The PDK used here is IHP SG13G2 with a modified .lib file: the timing, capacitance and power values were changed, while the .lef, .gds and wire RC files are unchanged. All results below are for the modified .lib, and differ from what the original PDK gives.

**src/rtl/motor_pwm_sequencer.sv**
```systemverilog
// rtl/motor_pwm_sequencer.sv - period-aligned duty sequencer for the motor PWM stage
// Converts RPM commands to duty counts and owns arming and command-loss failsafe.
module motor_pwm_sequencer #(
  parameter int NUM_MOTORS   = 4,
  parameter int DUTY_W       = 7,
  parameter int RPM_MIN      = 500,
  parameter int DUTY_MAX     = 90,
  parameter int ARM_PERIODS  = 16,
  parameter int WDOG_PERIODS = 64
) (
  input  logic                         clk,
  input  logic                         resetn,
  input  logic                         arm,
  input  logic                         cmd_valid,
  output logic                         cmd_ready,
  input  logic [16*NUM_MOTORS-1:0]     cmd_rpm,
  output logic                         mot_set,
  output logic [DUTY_W*NUM_MOTORS-1:0] mot_duty,
  output logic [1:0]                   state,
  output logic                         fault
);

  typedef enum logic [1:0] {
    ST_DISARMED = 2'd0,
    ST_ARMING   = 2'd1,
    ST_RUN      = 2'd2,
    ST_FAILSAFE = 2'd3
  } state_t;

  localparam int ARM_W = $clog2(ARM_PERIODS + 1);
  localparam int WD_W  = $clog2(WDOG_PERIODS + 1);
  localparam int DV_W  = DUTY_W * NUM_MOTORS;

  state_t            state_q, state_d;
  logic [DUTY_W-1:0] cnt_q, cnt_d;
  logic [ARM_W-1:0]  arm_cnt_q, arm_cnt_d;
  logic [WD_W-1:0]   wd_cnt_q, wd_cnt_d;
  logic [DV_W-1:0]   shadow_q, shadow_d;
  logic [DV_W-1:0]   duty_q, duty_d;
  logic [DV_W-1:0]   conv_duty;
  logic              set_q, set_d;
  logic              boundary;
  logic              xfer;

  // Subtraction only happens above RPM_MIN, so it never wraps.
  function automatic logic [DUTY_W-1:0] rpm_to_duty(input logic [15:0] rpm);
    logic [15:0] excess;
    excess = 16'd0;
    if (rpm > 16'(RPM_MIN)) begin
      excess = (rpm - 16'(RPM_MIN)) >> 6;
    end
    if (excess > 16'(DUTY_MAX)) begin
      excess = 16'(DUTY_MAX);
    end
    return excess[DUTY_W-1:0];
  endfunction

  always_comb begin
    conv_duty = '0;
    for (int i = 0; i < NUM_MOTORS; i++) begin
      conv_duty[i*DUTY_W +: DUTY_W] = rpm_to_duty(cmd_rpm[i*16 +: 16]);
    end
  end

  assign boundary  = (cnt_q == {DUTY_W{1'b1}});
  assign cmd_ready = (state_q == ST_ARMING) || (state_q == ST_RUN);
  assign xfer      = cmd_valid && cmd_ready;

  always_comb begin
    state_d   = state_q;
    cnt_d     = cnt_q + DUTY_W'(1);
    arm_cnt_d = arm_cnt_q;
    wd_cnt_d  = wd_cnt_q;
    shadow_d  = shadow_q;
    duty_d    = duty_q;
    set_d     = boundary;

    // Duty loads from the pre-edge shadow, so a boundary-cycle command lands a period later.
    if (boundary) begin
      duty_d = (state_q == ST_RUN) ? shadow_q : '0;
    end
    if (xfer) begin
      shadow_d = conv_duty;
    end

    case (state_q)
      ST_DISARMED: begin
        if (arm) begin
          state_d   = ST_ARMING;
          shadow_d  = '0;
          arm_cnt_d = '0;
        end
      end
      ST_ARMING: begin
        if (!arm) begin
          state_d = ST_DISARMED;
        end else if (boundary) begin
          if (arm_cnt_q == ARM_W'(ARM_PERIODS - 1)) begin
            state_d  = ST_RUN;
            wd_cnt_d = '0;
          end else begin
            arm_cnt_d = arm_cnt_q + ARM_W'(1);
          end
        end
      end
      ST_RUN: begin
        if (!arm) begin
          state_d = ST_DISARMED;
        end else if (xfer) begin
          wd_cnt_d = '0;
        end else if (boundary) begin
          if (wd_cnt_q == WD_W'(WDOG_PERIODS - 1)) begin
            state_d = ST_FAILSAFE;
          end else begin
            wd_cnt_d = wd_cnt_q + WD_W'(1);
          end
        end
      end
      ST_FAILSAFE: begin
        if (!arm) begin
          state_d = ST_DISARMED;
        end
      end
    endcase
  end

  always_ff @(posedge clk) begin
    if (!resetn) begin
      state_q   <= ST_DISARMED;
      cnt_q     <= '0;
      arm_cnt_q <= '0;
      wd_cnt_q  <= '0;
      shadow_q  <= '0;
      duty_q    <= '0;
      set_q     <= 1'b0;
    end else begin
      state_q   <= state_d;
      cnt_q     <= cnt_d;
      arm_cnt_q <= arm_cnt_d;
      wd_cnt_q  <= wd_cnt_d;
      shadow_q  <= shadow_d;
      duty_q    <= duty_d;
      set_q     <= set_d;
    end
  end

  assign mot_set  = set_q;
  assign mot_duty = duty_q;
  assign state    = state_q;
  assign fault    = (state_q == ST_FAILSAFE);

endmodule

```
**config.mk**
```make
export PLATFORM = ihp-sg13g2
export DESIGN_NAME = motor_pwm_sequencer
export DESIGN_NICKNAME = d
export VERILOG_FILES = /design/src/rtl/motor_pwm_sequencer.sv
export SDC_FILE = /design/constraint.sdc
export NUM_CORES = 1
export LEC_CHECK = 0
export BUFFER_PORTS_ARGS = -buffer_cell sg13g2_buf_1
export CAP_MARGIN = 20
export CELL_PAD_IN_SITES_DETAIL_PLACEMENT = 1
export CELL_PAD_IN_SITES_GLOBAL_PLACEMENT = 1
export CORE_MARGIN = 20
export CORE_UTILIZATION = 39
export DETAILED_ROUTE_END_ITERATION = 7
export LIB_FILES = /design/modified/sg13g2_stdcell_typ_1p20V_25C.lib
export PLACE_DENSITY = 0.9
export SYNTH_ARGS = -nofsm -noshare
export SYNTH_HDL_FRONTEND = slang
export SYNTH_SLANG_ARGS = --single-unit
```
**constraint.sdc**
```tcl
create_clock -name clk -period 1.5 [get_ports clk]
set_input_delay 0.075 -clock clk [delete_from_list [all_inputs] [get_ports clk]]
set_output_delay 0.075 -clock clk [all_outputs]
set_load 0.02 [all_outputs]
```
**ihp-sg13g2_excerpts/config.mk**
```make
# Excerpt of ihp-sg13g2/config.mk
# A value set with ?= is a default, which the design's own settings replace.
export DONT_USE_CELLS += \
sg13g2_lgcp_1 \
sg13g2_sighold \
sg13g2_slgcp_1 \
sg13g2_dfrbp_2
export MIN_ROUTING_LAYER    ?= Metal2
export MAX_ROUTING_LAYER    ?= Metal5
```
**ihp-sg13g2_excerpts/tech.lef**
```lef
# Excerpt of ihp-sg13g2/lef/sg13g2_tech.lef
LAYER Metal1
  TYPE ROUTING ;
  DIRECTION HORIZONTAL ;
  PITCH 0.42 ;
  WIDTH 0.16 ;
END Metal1
LAYER Metal2
  TYPE ROUTING ;
  DIRECTION VERTICAL ;
  PITCH 0.48 ;
  WIDTH 0.20 ;
END Metal2
LAYER Metal3
  TYPE ROUTING ;
  DIRECTION HORIZONTAL ;
  PITCH 0.42 ;
  WIDTH 0.20 ;
END Metal3
LAYER Metal4
  TYPE ROUTING ;
  DIRECTION VERTICAL ;
  PITCH 0.48 ;
  WIDTH 0.20 ;
END Metal4
LAYER Metal5
  TYPE ROUTING ;
  DIRECTION HORIZONTAL ;
  PITCH 0.42 ;
  WIDTH 0.20 ;
END Metal5
# Excerpt of ihp-sg13g2/lef/sg13g2_stdcell.lef
SITE CoreSite
  CLASS CORE ;
  SIZE 0.48 BY 3.78 ;
END CoreSite
```
**ihp-sg13g2_excerpts/setRC.tcl**
```tcl
# Excerpt of ihp-sg13g2/setRC.tcl
# kohm/um and pF/um, for estimates until the routed wires are extracted.
set_layer_rc -layer Metal2 -resistance 2.53519E-03 -capacitance 1.69121E-04
set_layer_rc -layer Metal3 -resistance 1.54329E-03 -capacitance 1.82832E-04
set_layer_rc -layer Metal4 -resistance 6.31424E-04 -capacitance 1.66454E-04
set_layer_rc -layer Metal5 -resistance 6.84051E-04 -capacitance 8.57431E-05
set_wire_rc -signal -resistance 2.07259E-03 -capacitance 1.73072E-04
set_wire_rc -clock -resistance 2.48603E-03 -capacitance 1.44812E-04
```
**ihp-sg13g2_excerpts/modified/cells.lib**
```liberty
/* Modified .lib (not the original IHP SG13G2 values) */
/* Excerpt of the modified library that the flow read. It holds, for a selection of cell families,
   the type with the most instances after synthesis (run 1). Some cells of the worst setup path
   after synthesis (run 1) are included. Some of that path's arcs have their delay table, with only
   the index points near the path's slews and loads. Where several tables fit an arc's edges, the
   slowest sets its delay; tables that set no delay on this path are left out. The other tables are
   samples, cut to their first index points. Other cells, attributes and tables are omitted. */
/* /design/modified/sg13g2_stdcell_typ_1p20V_25C.lib (modified) */
library (sg13g2_stdcell_typ_1p20V_25C) {
  delay_model : table_lookup;
  capacitive_load_unit (1,pf);
  leakage_power_unit : "1pW";
  time_unit : "1ns";
  voltage_unit : "1V";
  nom_voltage : 1.2;
  power_lut_template (POWER_7x7ds1) {
    variable_1 : input_transition_time;
    variable_2 : total_output_net_capacitance;
  }
  lu_table_template (TIMING_DELAY_7x7ds1) {
    variable_1 : input_net_transition;
    variable_2 : total_output_net_capacitance;
  }
  power_lut_template (passive_POWER_7x1ds1) {
    variable_1 : input_transition_time;
  }
  cell (sg13g2_a21o_2) {
    area : 14.5152;
    pin (X) {
      direction : "output";
      function : "((A1*A2)+B1)";
      max_capacitance : 0.6;
      timing () {
        related_pin : "A2";
        timing_sense : positive_unate;
        timing_type : combinational;
        when : "!B1";
        cell_rise (TIMING_DELAY_7x7ds1) {
          index_1 ("0.0966, 0.174, 0.3294");
          index_2 ("0.001, 0.0468");
          values ( \
            "0.160161, 0.260704", \
            "0.193141, 0.295491", \
            "0.243106, 0.349644" \
          );
        }
      }
    }
    pin (A1) {
      direction : "input";
      capacitance : 0.00313063;
    }
    pin (A2) {
      direction : "input";
      capacitance : 0.00312377;
    }
    pin (B1) {
      direction : "input";
      capacitance : 0.00296841;
    }
  }
  cell (sg13g2_a21oi_1) {
    area : 9.072;
    cell_leakage_power : 121.346;
    pin (Y) {
      direction : "output";
      function : "!((A1*A2)+B1)";
      max_capacitance : 0.3;
      internal_power () {
        related_pin : "B1";
        rise_power (POWER_7x7ds1) {
          index_1 ("0.0186, 0.0966");
          index_2 ("0.001, 0.0234");
          values ( \
            "0.00207249, 0.002486", \
            "0.00201756, 0.00225601" \
          );
        }
      }
    }
    pin (A1) {
      direction : "input";
      capacitance : 0.00325503;
    }
    pin (A2) {
      direction : "input";
      capacitance : 0.00329345;
    }
    pin (B1) {
      direction : "input";
      capacitance : 0.00310855;
    }
  }
  cell (sg13g2_and2_1) {
    area : 9.072;
    cell_leakage_power : 194.03;
    pin (X) {
      direction : "output";
      function : "(A*B)";
      max_capacitance : 0.3;
    }
    pin (A) {
      direction : "input";
      capacitance : 0.00231373;
    }
    pin (B) {
      direction : "input";
      capacitance : 0.00230787;
    }
  }
  cell (sg13g2_and4_1) {
    area : 14.5152;
    pin (X) {
      direction : "output";
      function : "(A*B*C*D)";
      max_capacitance : 0.3;
      timing () {
        related_pin : "A";
        timing_sense : positive_unate;
        timing_type : combinational;
        cell_rise (TIMING_DELAY_7x7ds1) {
          index_1 ("0.0186, 0.0966");
          index_2 ("0.001, 0.0234");
          values ( \
            "0.0841994, 0.145521", \
            "0.106456, 0.168286" \
          );
        }
      }
    }
    pin (A) {
      direction : "input";
      capacitance : 0.00215649;
    }
    pin (B) {
      direction : "input";
      capacitance : 0.00227117;
    }
    pin (C) {
      direction : "input";
      capacitance : 0.00226698;
    }
    pin (D) {
      direction : "input";
      capacitance : 0.00227423;
    }
  }
  cell (sg13g2_buf_1) {
    area : 7.2576;
    cell_leakage_power : 115.833;
    pin (X) {
      direction : "output";
      function : "A";
      max_capacitance : 0.3;
    }
    pin (A) {
      direction : "input";
      capacitance : 0.00269343;
    }
  }
  cell (sg13g2_buf_8) {
    area : 23.5872;
    pin (X) {
      direction : "output";
      function : "A";
      max_capacitance : 2.4;
      timing () {
        related_pin : "A";
        timing_sense : positive_unate;
        timing_type : combinational;
        cell_rise (TIMING_DELAY_7x7ds1) {
          index_1 ("0.0186, 0.0966");
          index_2 ("0.001, 0.1872, 0.312");
          values ( \
            "0.0402267, 0.0926719, 0.124256", \
            "0.0674485, 0.12074, 0.152217" \
          );
        }
      }
    }
    pin (A) {
      direction : "input";
      capacitance : 0.0101933;
    }
  }
  cell (sg13g2_dfrbpq_1) {
    area : 48.9888;
    cell_leakage_power : 699.407;
    pin (Q) {
      direction : "output";
      function : "IQ";
      max_capacitance : 0.3;
      timing () {
        related_pin : "CLK";
        timing_sense : non_unate;
        timing_type : rising_edge;
        cell_rise (TIMING_DELAY_7x7ds1) {
          index_1 ("0.0186, 0.0966, 0.174");
          index_2 ("0.001, 0.0234");
          values ( \
            "0.168817, 0.23928", \
            "0.209394, 0.280478", \
            "0.237116, 0.30807" \
          );
        }
      }
    }
    pin (CLK) {
      direction : "input";
      capacitance : 0.00315744;
      internal_power () {
        rise_power (passive_POWER_7x1ds1) {
          index_1 ("0.0186, 0.0966");
          values ( \
            "0.00850604, 0.00820859" \
          );
        }
      }
    }
    pin (D) {
      direction : "input";
      capacitance : 0.00161837;
    }
    pin (RESET_B) {
      direction : "input";
      capacitance : 0.00579879;
    }
    ff (IQ,IQN) {
      clear : "RESET_B'";
      clocked_on : "CLK";
      next_state : "D";
    }
  }
  cell (sg13g2_inv_1) {
    area : 5.4432;
    cell_leakage_power : 88.2045;
    pin (Y) {
      direction : "output";
      function : "!(A)";
      max_capacitance : 0.3;
      timing () {
        related_pin : "A";
        timing_sense : negative_unate;
        timing_type : combinational;
        cell_rise (TIMING_DELAY_7x7ds1) {
          index_1 ("0.0186, 0.0966");
          index_2 ("0.001, 0.0234, 0.039");
          values ( \
            "0.0160405, 0.0662196, 0.0999469", \
            "0.0310701, 0.0993556, 0.134427" \
          );
        }
      }
    }
    pin (A) {
      direction : "input";
      capacitance : 0.00349829;
    }
  }
  cell (sg13g2_mux2_1) {
    area : 18.144;
    cell_leakage_power : 221.705;
    pin (X) {
      direction : "output";
      function : "(!S*A0)+(S*A1)";
      max_capacitance : 0.3;
      timing () {
        related_pin : "A0";
        timing_sense : positive_unate;
        timing_type : combinational;
        cell_rise (TIMING_DELAY_7x7ds1) {
          index_1 ("0.0186, 0.0966, 0.174");
          index_2 ("0.001, 0.0234");
          values ( \
            "0.103424, 0.195873", \
            "0.149915, 0.242799", \
            "0.181552, 0.275605" \
          );
        }
      }
    }
    pin (A0) {
      direction : "input";
      capacitance : 0.00258591;
    }
    pin (A1) {
      direction : "input";
      capacitance : 0.00268269;
    }
    pin (S) {
      direction : "input";
      capacitance : 0.00469679;
    }
  }
  cell (sg13g2_nand2_1) {
    area : 7.2576;
    cell_leakage_power : 103.182;
    pin (Y) {
      direction : "output";
      function : "!(A*B)";
      max_capacitance : 0.3;
    }
    pin (A) {
      direction : "input";
      capacitance : 0.00366513;
    }
    pin (B) {
      direction : "input";
      capacitance : 0.00378221;
    }
  }
  cell (sg13g2_nand4_1) {
    area : 10.8864;
    pin (Y) {
      direction : "output";
      function : "!(A*B*C*D)";
      max_capacitance : 0.3;
      timing () {
        related_pin : "D";
        timing_sense : negative_unate;
        timing_type : combinational;
        cell_fall (TIMING_DELAY_7x7ds1) {
          index_1 ("0.0186, 0.0966");
          index_2 ("0.001, 0.0234, 0.039");
          values ( \
            "0.101207, 0.318286, 0.467796", \
            "0.132729, 0.353782, 0.503732" \
          );
        }
      }
    }
    pin (A) {
      direction : "input";
      capacitance : 0.00364621;
    }
    pin (B) {
      direction : "input";
      capacitance : 0.00382313;
    }
    pin (C) {
      direction : "input";
      capacitance : 0.00384692;
    }
    pin (D) {
      direction : "input";
      capacitance : 0.00380916;
    }
  }
  cell (sg13g2_nor2_1) {
    area : 7.2576;
    cell_leakage_power : 79.6066;
    pin (Y) {
      direction : "output";
      function : "!(A+B)";
      max_capacitance : 0.3;
    }
    pin (A) {
      direction : "input";
      capacitance : 0.00307109;
    }
    pin (B) {
      direction : "input";
      capacitance : 0.00294825;
    }
  }
  cell (sg13g2_nor4_2) {
    area : 21.7728;
    pin (Y) {
      direction : "output";
      function : "!(A+B+C+D)";
      max_capacitance : 0.6;
      timing () {
        related_pin : "C";
        timing_sense : negative_unate;
        timing_type : combinational;
        cell_rise (TIMING_DELAY_7x7ds1) {
          index_1 ("0.0966, 0.174, 0.3294, 0.6408");
          index_2 ("0.001, 0.0468");
          values ( \
            "0.127833, 0.435818", \
            "0.145499, 0.462778", \
            "0.170837, 0.517405", \
            "0.204394, 0.616288" \
          );
        }
      }
    }
    pin (A) {
      direction : "input";
      capacitance : 0.00581647;
    }
    pin (B) {
      direction : "input";
      capacitance : 0.00577433;
    }
    pin (C) {
      direction : "input";
      capacitance : 0.00572878;
    }
    pin (D) {
      direction : "input";
      capacitance : 0.00558931;
    }
  }
  cell (sg13g2_o21ai_1) {
    area : 9.072;
    cell_leakage_power : 157.034;
    pin (Y) {
      direction : "output";
      function : "!((A1+A2)*B1)";
      max_capacitance : 0.3;
      timing () {
        related_pin : "A1";
        timing_sense : negative_unate;
        timing_type : combinational;
        cell_rise (TIMING_DELAY_7x7ds1) {
          index_1 ("0.0186, 0.0966, 0.174");
          index_2 ("0.001, 0.0234, 0.039");
          values ( \
            "0.0721888, 0.241517, 0.357463", \
            "0.102976, 0.276515, 0.392766", \
            "0.122995, 0.306466, 0.423143" \
          );
        }
      }
      internal_power () {
        related_pin : "B1";
        rise_power (POWER_7x7ds1) {
          index_1 ("0.0186, 0.0966");
          index_2 ("0.001, 0.0234, 0.039");
          values ( \
            "0.0022785, 0.00296946, 0.0029592", \
            "0.00207216, 0.00265191, 0.00270434" \
          );
        }
      }
    }
    pin (A1) {
      direction : "input";
      capacitance : 0.00384357;
    }
    pin (A2) {
      direction : "input";
      capacitance : 0.00380828;
    }
    pin (B1) {
      direction : "input";
      capacitance : 0.00365898;
    }
  }
  cell (sg13g2_or3_1) {
    area : 12.7008;
    cell_leakage_power : 107.292;
    pin (X) {
      direction : "output";
      function : "(A+B+C)";
      max_capacitance : 0.3;
      timing () {
        related_pin : "A";
        timing_sense : positive_unate;
        timing_type : combinational;
        cell_rise (TIMING_DELAY_7x7ds1) {
          index_1 ("0.0186, 0.0966");
          index_2 ("0.001, 0.0234");
          values ( \
            "0.065202, 0.133519", \
            "0.106496, 0.175212" \
          );
        }
      }
    }
    pin (A) {
      direction : "input";
      capacitance : 0.00272394;
    }
    pin (B) {
      direction : "input";
      capacitance : 0.00265401;
    }
    pin (C) {
      direction : "input";
      capacitance : 0.00252323;
    }
  }
  cell (sg13g2_tiehi) {
    area : 7.2576;
    cell_leakage_power : 56.9048;
    pin (L_HI) {
      direction : "output";
      function : "1";
    }
  }
  cell (sg13g2_xnor2_1) {
    area : 14.5152;
    cell_leakage_power : 325.261;
    pin (Y) {
      direction : "output";
      function : "!(A^B)";
      max_capacitance : 0.3;
      timing () {
        related_pin : "A";
        timing_sense : non_unate;
        timing_type : combinational;
        cell_rise (TIMING_DELAY_7x7ds1) {
          index_1 ("0.0186, 0.0966");
          index_2 ("0.001, 0.0234");
          values ( \
            "0.0446048, 0.15286", \
            "0.067189, 0.179238" \
          );
        }
      }
    }
    pin (A) {
      direction : "input";
      capacitance : 0.00505961;
    }
    pin (B) {
      direction : "input";
      capacitance : 0.00457948;
    }
  }
}
```
(results with the modified .lib)
; Yosys cells after proc, flatten, opt, wreduce, memory -nomap -nowiden
; Index checks and enable logic that the tools add are counted.
[word_totals]
output_inout_bits = 33
regBits = 78
elab_cells = 85
[classes]
order_cmp = 8
n_eq_ne = 20
n_reduce_logical = 8
n_mux = 35
add_sub_neg = 7
[ops]
columns = op, n
row1 = $mux W28, 4
row2 = $mux W7, 11
row3 = $gt A16 B9 Y1 const B, 4
row4 = $sub A16 B9 Y16 const B, 4
row5 = $gt A10 B7 Y1 const B, 4
row6 = $mux W10, 4
row7 = $mux W5, 4
row8 = $mux W2, 9
row9 = $ne A3 B3 Y1 const B, 5
row10 = $add A7 B1 Y7 const B, 2
row11 = $pmux W7 S2, 1
row12 = $reduce_and A7 Y1, 2
row13 = $ne A2 B2 Y1 const B, 6
row14 = $pmux W5 S2, 1
row15 = $pmux W2 S4, 1
row16 = $eq A7 B6 Y1 const B, 1
row17 = $eq A7 B7 Y1 const B, 1
row18 = $ne A3 B2 Y1 const B, 2
row19 = $add A5 B1 Y5 const B, 1
row20 = $eq A5 B4 Y1 const B, 1
row21 = $reduce_and A5 Y1, 1
row22 = $eq A2 B2 Y1 const B, 2
row23 = $reduce_bool A2 Y1, 2
row24 = $eq A2 B1 Y1 const B, 1
row25 = other kinds (4), 4

; Logic depth before layout (Yosys ltp)
; Gate-level depths: netlist (run 1).
[logic_depth]
ltp_word = 7
ltp_mapped = 9
mapped_depth_nobuf = 6

; Worst setup path before layout (run 1)
; OpenSTA, ideal clock, no wires.
[synth_path]
path_kind = register to register
from = reg cnt_q[0]
to = reg wd_cnt_q[2]
period_less_slack_ns = 1.539
path_buffers = 2
t_arrival_ns = 1.393
t_required_ns = 1.354
stages_incl_launch_ff = 9
setup_time_ns = 0.146
setup_slack_ns = -0.039
cell_sequence = dfrbpq_1 -> and4_1 -> buf_8 -> nand4_1 -> nor4_2 -> a21o_2 -> buf_8 -> nand3_1 -> a22oi_1
[synth_via]
elab_chain_len = 3
word_cells_on_any_way = 4
cone_classes = 3 x eq/ne / 1 x reduce/logical
[synth_rtl]
columns = item, line
row1 = from (decl), 35  ; logic [DUTY_W-1:0] cnt_q, cnt_d;
row2 = from (signal assigned), 138  ; cnt_q <= cnt_d;
row3 = $eq A7 B7 Y1 *, 65  ; assign boundary = (cnt_q == {DUTY_W{1'b1}});
row4 = $ne A3 B3 Y1 (no line) / $ne A2 B2 Y1 (equally long branches), --
row5 = $reduce_and A7 Y1 (no line) *, --
row6 = to (signal assigned), 140  ; wd_cnt_q <= wd_cnt_d;
row7 = to (decl), 37  ; logic [WD_W-1:0] wd_cnt_q, wd_cnt_d;
; Mark *: on every way between the ends. The rest lies on a longest branch, timed or not.
; A chain may end at the register's enable or synchronous reset.

; Worst setup path in the final report (run 1)
[layout_path]
from = reg arm_cnt_q[2]
to = reg arm_cnt_q[2]
[layout_via]
elab_chain_len = 5
word_cells_on_any_way = 8
cone_classes = 1 x add/sub / 2 x eq/ne / 4 x mux / 1 x reduce/logical
[layout_rtl]
columns = item, line
row1 = from (decl), 36  ; logic [ARM_W-1:0] arm_cnt_q, arm_cnt_d;
row2 = from (signal assigned), 139  ; arm_cnt_q <= arm_cnt_d;
row3 = $add A5 B1 Y5, 102  ; arm_cnt_d = arm_cnt_q + ARM_W'(1);
row4 = $mux W5, 98  ; if (arm_cnt_q == ARM_W'(ARM_PERIODS - 1)) begin
row5 = $mux W5, 97  ; end else if (boundary) begin
row6 = $mux W5, 95  ; if (!arm) begin
row7 = $pmux W5 S2, 86  ; case (state_q)
; Parallel ways exist; a longest one is shown, timed or not. The select of a mux whose other input is x is not followed.

; Use of the excerpt's cells after synthesis (run 1)
[synth_cell_usage]
columns = cell_type, n, area_um2
row1 = dfrbpq_1, 78, 3821.1
row2 = o21ai_1, 53, 480.8
row3 = nand2_1, 48, 348.4
row4 = inv_1, 47, 255.8
row5 = nor2_1, 43, 312.1
row6 = a21oi_1, 41, 372.0
row7 = buf_1, 23, 166.9
row8 = and2_1, 17, 154.2
row9 = xnor2_1, 11, 159.7
row10 = or3_1, 8, 101.6
row11 = nand4_1, 7, 76.2
row12 = and4_1, 5, 72.6
row13 = buf_8, 2, 47.2
row14 = nor4_2, 1, 21.8
row15 = mux2_1, 1, 18.1
row16 = a21o_2, 1, 14.5
row17 = tiehi, 1, 7.3
row18 = types not in the excerpt (15), 139, 1495.6
row19 = total, 526, 7925.8

; Worst setup path after synthesis (run 1), arc by arc
; OpenSTA, ideal clock, no wires.
[synth_launch]
path_kind = register to register
launch_clock_arrival_ns = 0.0000
[synth_arcs]
columns = cell_type, arc, edge_in_out, input_slew_ns, fanout, load_cap_pF, arc_delay_ns
row1 = dfrbpq_1, CLK->Q, rise->rise, 0.0000, 5, 0.0177, 0.2116
row2 = and4_1, A->X, rise->rise, 0.0877, 1, 0.0104, 0.1298
row3 = buf_8, A->X, rise->rise, 0.0498, 5, 0.0188, 0.0562
row4 = nand4_1, D->Y, rise->fall, 0.0175, 6, 0.0205, 0.2900
row5 = nor4_2, C->Y, fall->rise, 0.3122, 3, 0.0092, 0.2296
row6 = a21o_2, A2->X, rise->rise, 0.1884, 1, 0.0104, 0.2188
row7 = buf_8, A->X, rise->rise, 0.0548, 9, 0.0314, 0.0615
row8 = nand3_1, C->Y, rise->fall, 0.0220, 1, 0.0031, 0.0869
row9 = a22oi_1, B1->Y, fall->rise, 0.0787, 1, 0.0016, 0.1087
[synth_path_end]
t_arrival_ns = 1.3929
t_required_ns = 1.3536
setup_slack_ns = -0.0393

(results with the modified .lib)
==> results of run 1 <==
-- per-stage QoR --
step | hold slack, ns | std cells | power [mW] | area (sq um) | util
finish | 0.0884 | 745 | 4.69 | 10100 | 0.510
global route | 0.0896 | 745 | 4.84 | 10100 | 0.510
CTS | 0.0717 | 741 | 4.72 | 10100 | 0.508
detailed placement | 0.307 | 709 | 2.53 | 9230 | 0.465
global placement | 0.292 | 709 | 2.51 | 9230 | 0.465
floorplan | 0.192 | 603 | 2.41 | 8490 | -
-- cell usage after synthesis, drive strengths merged (13+ instances only) --
library cell  count
nand3            17
o21ai            53
nor3             17
a22oi            34
nand2            48
nor2             43
and2             17
a21oi            41
inv              47
buf              27
nand2b           13
nor4             13
dfrbpq           78
-- sequential cells by signal, summed over array words and instances (netlist names) --
name / count
cnt_q: 7
shadow_q: 28
arm_cnt_q: 5
mot_duty: 28
wd_cnt_q: 7
state: 2
mot_set: 1
-- per-layer routing --
metal	routed length [um]	vias up	global-route usage
Metal5	0	-	0
Metal4	433	0	0.000944
Metal3	7670	78	0.112
Metal2	10700	1920	0.198
Metal1	-	2238	-
-- final timing paths --
path	startpoint	endpoint	slack, ns
setup / recovery	arm_cnt_q[2]	arm_cnt_q[2]	0.04
hold / removal	arm	state[1]	0.09
setup reg to reg	arm_cnt_q[2]	arm_cnt_q[2]	0.04
hold reg to reg	cnt_q[0]	cnt_q[0]	0.32
-- worst min-delay path: cells and delay by family --
kind	cells	cell delay, ns
simple gates	2	0.12
buf+inv	1	0.07
-- timing repair --
action                                 in CTS  in global routing
hold buffers                                0                  0
pin swaps                                   1                  2
setup endpoints to repair                   2                  7
gates resized for setup                     0                  4
endpoints found under the hold margin       0                  0
setup buffers                               0                  4
-- cell type report --
class                      count  area, sq um
fill                        1429         9730
multi-input combinational    373         3630
timing repair buffer         137         1010
clock buffer                  30          844
clock inverter                 2         10.9
tie                           78          566
sequential                    78         3820
inverter                      47          256
-- kinds of logic after synthesis --
| kind of cell | after synthesis | share of synthesized area |
|---|---|---|
| xor+xnor | 22 | 0.0403 |
| buf+inv | 74 | 0.0616 |
| flops | 78 | 0.482 |
| other cells | 1 | 0.000916 |
| mux | 1 | 0.00229 |
| simple gates | 213 | 0.243 |
| compound gates | 137 | 0.170 |
-- power by group through the flow --
stage                     logic [mW]  clock network, mW  registers (mW)
after global placement         0.292                  0            2.22
final                          0.314               2.17            2.21
after floorplan                0.190                  0            2.22
after detailed placement       0.305                  0            2.22
after global routing           0.350               2.28            2.21
after CTS                      0.307               2.20            2.21
==> flow_metrics.tcl, run 1 <==
set metrics [dict create \
    groute.usage.overall 0.0750 \
    grt.overflow.total 0 \
    postSynthCellCount 526 \
    synth_area_sq_um 7930 \
    crit_family "compound AO/OA/AOI/OAI gates" \
    crit_buf_inv 0 \
    fanout_violations 1 \
    final_cell_mix "buf_1, tiehi, dfrbpq_1" \
    numCtsBuffers 17 \
    critical_path_depth 6 \
    die_area_sq_um 33300 \
    post-route-min-period_ns 1.46 \
    setup_violations 0 \
    p_per_area_nw_per_um2 462 \
    yosysUniqueCellTypes 32 \
    row_count 37 \
    wirelength_um 18800 \
    design.core.area_sq_um 19900 \
    fmax_ghz 0.684 \
    status "complete, but fails checks" \
    startpoint_type "register" \
    slew_violations 0 \
    setup_tns_ns 0 \
    clock-skew-final_ns 0.00586 \
    tightest_slew_ns 0.308 \
    drt-vias-per-instance 5.69 \
    place_worst_setup_slack_ns -0.0233 \
    synth_top_area_cell "dfrbpq_1" \
    ys.flop_type "dfrbpq_1" \
    worstPathArrival_ns 1.54 \
    internal_power_mw 3.68 \
    crit_chain "and3_1 -> nand2_1 -> o21ai_1 -> a21o_1 -> a22oi_1 -> nor2_1" \
    timing.slew.headroom 0.877 \
    clk_latency_ns 0.22 \
    setup_ws_ns 0.0377 \
    whs_path_depth 3 \
    worstHoldPathType "in -> reg" \
    ant_nets 0 \
    dp_hpwl_um 15100 \
    die_w_um 183 \
    p_seq_frac 0.471 \
    finalCritPeriodShare 0.975 \
    ir_drop_mv 12.5 \
    floorplan.initialDensity 0.399 \
    taps 0 \
    syn2layout_area_growth_pct 27.9 \
    vias 4236 \
    place_congestion 0.550 \
    r2r_cells 6 \
    syn_area_per_cell_sq_um 15.1 \
    drive_gt1_frac 0.0416 \
    wl_per_cell_um 25.2 \
    combPwrFrac 0.067 \
    synth-seq-cells 78 \
    final_common_cell "buf_1" \
    switchingPower_mw 1.01 \
    slowest_stage "a21o_1" \
    leakage_nw 590 \
    end_kind "register" \
    yosys-top-cells-area "dfrbpq_1, o21ai_1, a21oi_1" \
    max_stage_delay_ns 0.32 \
    antenna_found_initial 0 \
    pwr-share-clk 0.462 \
    netlist.area_leader.share 0.482 \
    drcViolationCount 0 \
    cp.required_ns 1.58 \
    grt_pass1_wl_um 28900 \
    cts_root_buffer "buf_8" \
    drt_first_pass_iters 4 \
    first_iter_violations 219 \
    clock_path_buffers 2 \
    hold_viol_final 0 \
    die_y_um 183 \
    cts_tree "built" \
    failed_checks "max-fanout violations" \
    drv_cap 0 \
    clkTransAtPathRegs_ns 0.02 \
    grt_max_degree 17 \
    seq_area_frac_synth 0.482 \
    critical_path_class "reg -> reg" \
    path_max_fanout 5 \
    htreeDepth 4 \
    sw_frac_of_total 0.216 \
    portBuffers 100 \
    cts_sinks 78 \
    num_antenna_cells 0 \
    io_pins 101 \
    final_nets 800 \
    synth_warnings 1 \
    grt_pass1_vias 4459 \
]
Note: power is estimated with default switching activity, not from simulation.
==> run 2: changes to the inputs <==
- CORE_UTILIZATION: 39 -> 45
- PLACE_DENSITY: 0.9 -> 0.95
- clock period: 1.5 -> 1.8 ns (I/O delays scaled with it)
(results with the modified .lib)
==> flow_metrics.tcl, run 2 (synthesis gave the netlist of run 1 again) <==
set metrics [dict create \
    grt_use_metal3 0.116 \
    drv_cap 0 \
    taps 0 \
    whs_endpoint "state[1]" \
    hold_viol_final 0 \
    power_mw 3.14 \
    crit_top_cell "and2_1" \
    finalCritPeriodShare 0.877 \
    grt_pass1_wl_um 29700 \
    ir_drop_mv 8.32 \
    fanout_violations 1 \
    syn2layout_area_growth_pct 20.6 \
    busiest_layer "Metal2" \
    crit_chain "xor2_1 -> and2_1 -> buf_1 -> and2_1 -> nor2b_1 -> nand3b_1 -> o21ai_1" \
    worstHoldStart "arm" \
    die_area_sq_um 29800 \
    timing.hold.ws_ns 0.0676 \
    die_y_um 173 \
    cts_root_buffer "buf_4" \
    grt_use_metal2 0.252 \
    die_w_um 173 \
    design.core.area_sq_um 17000 \
    grt_pass1_vias 4400 \
    max_stage_delay_ns 0.29 \
    critical_path_class "reg -> reg" \
    reg2reg_to "shadow_q[14]" \
    startpoint_type "register" \
    timing.slew.headroom 0.835 \
    wl_per_cell_um 26.3 \
    p_per_area_nw_per_um2 329 \
    setup_violations 0 \
    wirelength_um 18900 \
    drive_gt1_frac 0.0278 \
    cp.required_ns 1.90 \
    failed_checks "max-fanout violations" \
    worstPathArrival_ns 1.68 \
    final_nets 787 \
    clk_latency_ns 0.25 \
    rsz0062_at_grt "false" \
    floorplan.initialDensity 0.466 \
    drcViolationCount 0 \
    end_kind "register" \
    vias 4308 \
    worstHoldPathType "in -> reg" \
    status "complete, but fails checks" \
    cts_sinks 78 \
    drt-vias-per-instance 5.99 \
    antenna_found_initial 0 \
    hold_buffers 0 \
    io_pins 101 \
    post-route-min-period_ns 1.58 \
    slowest_stage "dfrbpq_1" \
    num_antenna_cells 0 \
    htreeDepth 4 \
    timing.rr.start "state[1]" \
    ant_nets 0 \
    row_count 34 \
    groute.usage.overall 0.0882 \
    path_max_fanout 8 \
    clock_path_buffers 2 \
    tightest_slew_ns 0.413 \
    grt_max_degree 17 \
    whs_path_depth 3 \
    postCtsSetupRepairBufs 0 \
    grt.overflow.total 0 \
    fmax_ghz 0.633 \
    setup_tns_ns 0 \
    ff2ff_setup_slack_ns 0.22 \
    clkTransAtPathRegs_ns 0.02 \
    dp_hpwl_um 15400 \
    cts_tree "built" \
    place_congestion 0.525 \
    slew_violations 0 \
    first_iter_violations 311 \
    r2r_cells 7 \
    leakage_nw 437 \
    drt_first_pass_iters 4 \
    cts-resized-gates 0 \
    final_cell_mix "buf_1, dfrbpq_1, tiehi" \
    final_common_cell "buf_1" \
    numCtsBuffers 17 \
    clock-skew-final_ns 0.00417 \
    portBuffers 100 \
    use_metal4 0.000772 \
]
==> run 2: cell count changes in the layout (fill, tap and decap cells not counted), sizes merged <==
cell and change:
buf -26
==> run 2: worst max path at each step <==
stage / from / endpoint / slack (ns) / depth (start not counted)
after floorplan: cnt_q[0] / wd_cnt_q[2] / 0.26 / 8
after global placement: cnt_q[0] / wd_cnt_q[1] / 0.31 / 7
after detailed placement: cnt_q[0] / wd_cnt_q[3] / 0.26 / 7
after CTS: cnt_q[0] / wd_cnt_q[3] / 0.25 / 7
after global routing: state[1] / shadow_q[14] / 0.09 / 7
final: state[1] / shadow_q[14] / 0.22 / 7
==> run 2: through the flow <==
step / instance area (sq um) / setup slack, ns / utilization / cells
finish: 9560 / 0.221 / 0.561 / 719
detailed placement: 9150 / 0.255 / 0.538 / 700
global route: 9560 / 0.0859 / 0.561 / 719
CTS: 9560 / 0.245 / 0.561 / 719
global placement: 9150 / 0.314 / 0.538 / 700
floorplan: 8490 / 0.261 / - / 603
==> run 2: cell type report <==
cell class / count / area, sq um
Tie cell: 78 / 566
Fill cell: 1250 / 7470
Clock inverter: 2 / 10.9
Multi-Input combinational cell: 373 / 3610
Sequential cell: 78 / 3820
Clock buffer: 17 / 392
Timing Repair Buffer: 124 / 900
Inverter: 47 / 256
==> run 2: critical path: cells and delay by family, from the launching register on <==
kind	cells	cell delay [ns]
AOI/OAI and AO/OA	1	0.16
xor gates and xnor gates	1	0.20
buffers and inverters	1	0.12
DFF	1	0.29
and+or+nand+nor	4	0.65
==> run 2: power by group <==
part	switching, mW	internal (mW)
Combinational	0.169	0.0910
Sequential	0.0103	1.83
Clock	0.502	0.543
Total	0.681	2.46
==> run 2: layer usage <==
| metal | wire length [um] | vias to the layer above |
|---|---|---|
| Metal2 | 10800 | 1997 |
| Metal1 | - | 2194 |
| Metal3 | 7290 | 117 |
| Metal4 | 786 | 0 |
| Metal5 | 0 | - |
==> run 3: changes to the inputs <==
- CORE_UTILIZATION: 45 -> 47
(results with the modified .lib)
==> flow_metrics.tcl, run 3 (synthesis gave the netlist of run 1 again) <==
set metrics [dict create \
    status "complete, but fails checks" \
    failed_checks "max-fanout violations" \
    setup_tns_ns 0 \
    floorplan.initialDensity 0.490 \
    critical_path_class "reg -> reg" \
    pwr-share-clk 0.335 \
    slowest_stage "a21o_2" \
    row_count 33 \
    timing.slew.headroom 0.800 \
    wirelength_um 18300 \
    grt_pass1_vias 4365 \
    vias 4215 \
    final_common_cell "buf_1" \
    postCtsSetupRepairBufs 0 \
    path_max_fanout 5 \
    syn2layout_area_growth_pct 20.6 \
    setup_violations 0 \
    worstPathArrival_ns 1.69 \
    leakage_nw 387 \
    io_pins 101 \
    drv_cap 0 \
    clock-skew-final_ns 0.00407 \
    place_congestion 0.520 \
    cp.required_ns 1.90 \
    numCtsBuffers 17 \
    first_iter_violations 205 \
    ir_drop_mv 6.47 \
    hold_buffers 0 \
    taps 0 \
    die_area_sq_um 28900 \
    sw_frac_of_total 0.217 \
    finalCritPeriodShare 0.882 \
    startpoint_type "register" \
    grt_pass1_wl_um 28500 \
    crit_top_cell "a21oi_1" \
    htreeDepth 4 \
    cts-resized-gates 0 \
    fanout_violations 1 \
    clock_path_buffers 2 \
    slew_violations 0 \
    design.core.area_sq_um 16200 \
    drcViolationCount 0 \
    p_per_area_nw_per_um2 329 \
    clkTransAtPathRegs_ns 0.02 \
    portBuffers 100 \
    max_stage_delay_ns 0.25 \
    hold_viol_final 0 \
    rsz0062_at_grt "false" \
    post-route-min-period_ns 1.59 \
    combPwrFrac 0.081 \
    tightest_slew_ns 0.501 \
    internal_power_mw 2.46 \
    final_cells 719 \
    wl_per_cell_um 25.5 \
    switchingPower_mw 0.683 \
    die_y_um 170 \
    crit_chain "and4_1 -> nand4_1 -> nor4_2 -> a21o_2 -> buf_1 -> a21oi_1 -> a21oi_1" \
    dp_hpwl_um 14800 \
    p_seq_frac 0.584 \
    groute.usage.overall 0.0860 \
    fmax_ghz 0.630 \
    worstHoldPathType "in -> reg" \
    power_mw 3.14 \
    final_nets 787 \
    cts_sinks 78 \
    drt_first_pass_iters 4 \
    drive_gt1_frac 0.0278 \
    grt.overflow.total 0 \
    end_kind "register" \
    cts_tree "built" \
    antenna_found_initial 0 \
    ant_nets 0 \
    finish.utilization 0.591 \
    dp_cells 700 \
    grt_max_degree 17 \
    drt-vias-per-instance 5.86 \
    cts_root_buffer "buf_4" \
    clk_latency_ns 0.25 \
    die_w_um 170 \
    num_antenna_cells 0 \
    final_cell_mix "buf_1, dfrbpq_1, tiehi" \
]
run 3: layout make-up:
cell class	instances	area, sq um
clock buffers	17	392
clock inverters	2	10.9
fillers	1176	6610
inverters	47	256
multi-input cells	373	3610
flip-flops and latches	78	3820
tie cells	78	566
repair buffers	124	900
run 3: path summary, 6_finish.rpt:
| kind | start | endpoint | slack (ns) | depth (start not counted) |
|---|---|---|---|---|
| max | cnt_q[0] | wd_cnt_q[1] | 0.21 | 7 |
| min | arm | state[1] | 0.06 | 3 |
| max reg2reg | cnt_q[0] | wd_cnt_q[1] | 0.21 | 7 |
| min reg2reg | wd_cnt_q[2] | wd_cnt_q[2] | 0.32 | 2 |
run 3: routing by layer:
metal   part of all wire  up-vias  routed length, um  global-route usage
Metal5                 0        -                  0                   0
Metal4             0.028        0                513             0.00191
Metal3              0.39       83               7100               0.117
Metal2              0.59     1941              10700               0.241
Metal1                 -     2191                  -                   -
run 3: worst max-delay path: cells and delay by family, from the launching register on:
family	cells	cell delay, ns
AND/OR/NAND/NOR	3	0.63
AO/OA/AOI/OAI	3	0.46
flip-flops	1	0.24
buffers and inverters	1	0.11
run 3: per-stage QoR:
step           cell area (sq um)  setup WS [ns]  hold WS, ns
2_1_floorplan               8490          0.261        0.207
3_3_place_gp                9150          0.316        0.303
3_5_place_dp                9150          0.236        0.306
4_1_cts                     9560          0.221       0.0609
5_1_grt                     9560          0.104       0.0642
6_report                    9560          0.212       0.0637
run 3: power groups by stage:
stage                     Combinational [mW]  Clock [mW]  Sequential [mW]
final                                  0.255        1.05             1.84
after global routing                   0.283        1.14             1.84
after CTS                              0.250        1.07             1.84
after detailed placement               0.247           0             1.85
after global placement                 0.239           0             1.85
after floorplan                        0.158           0             1.85
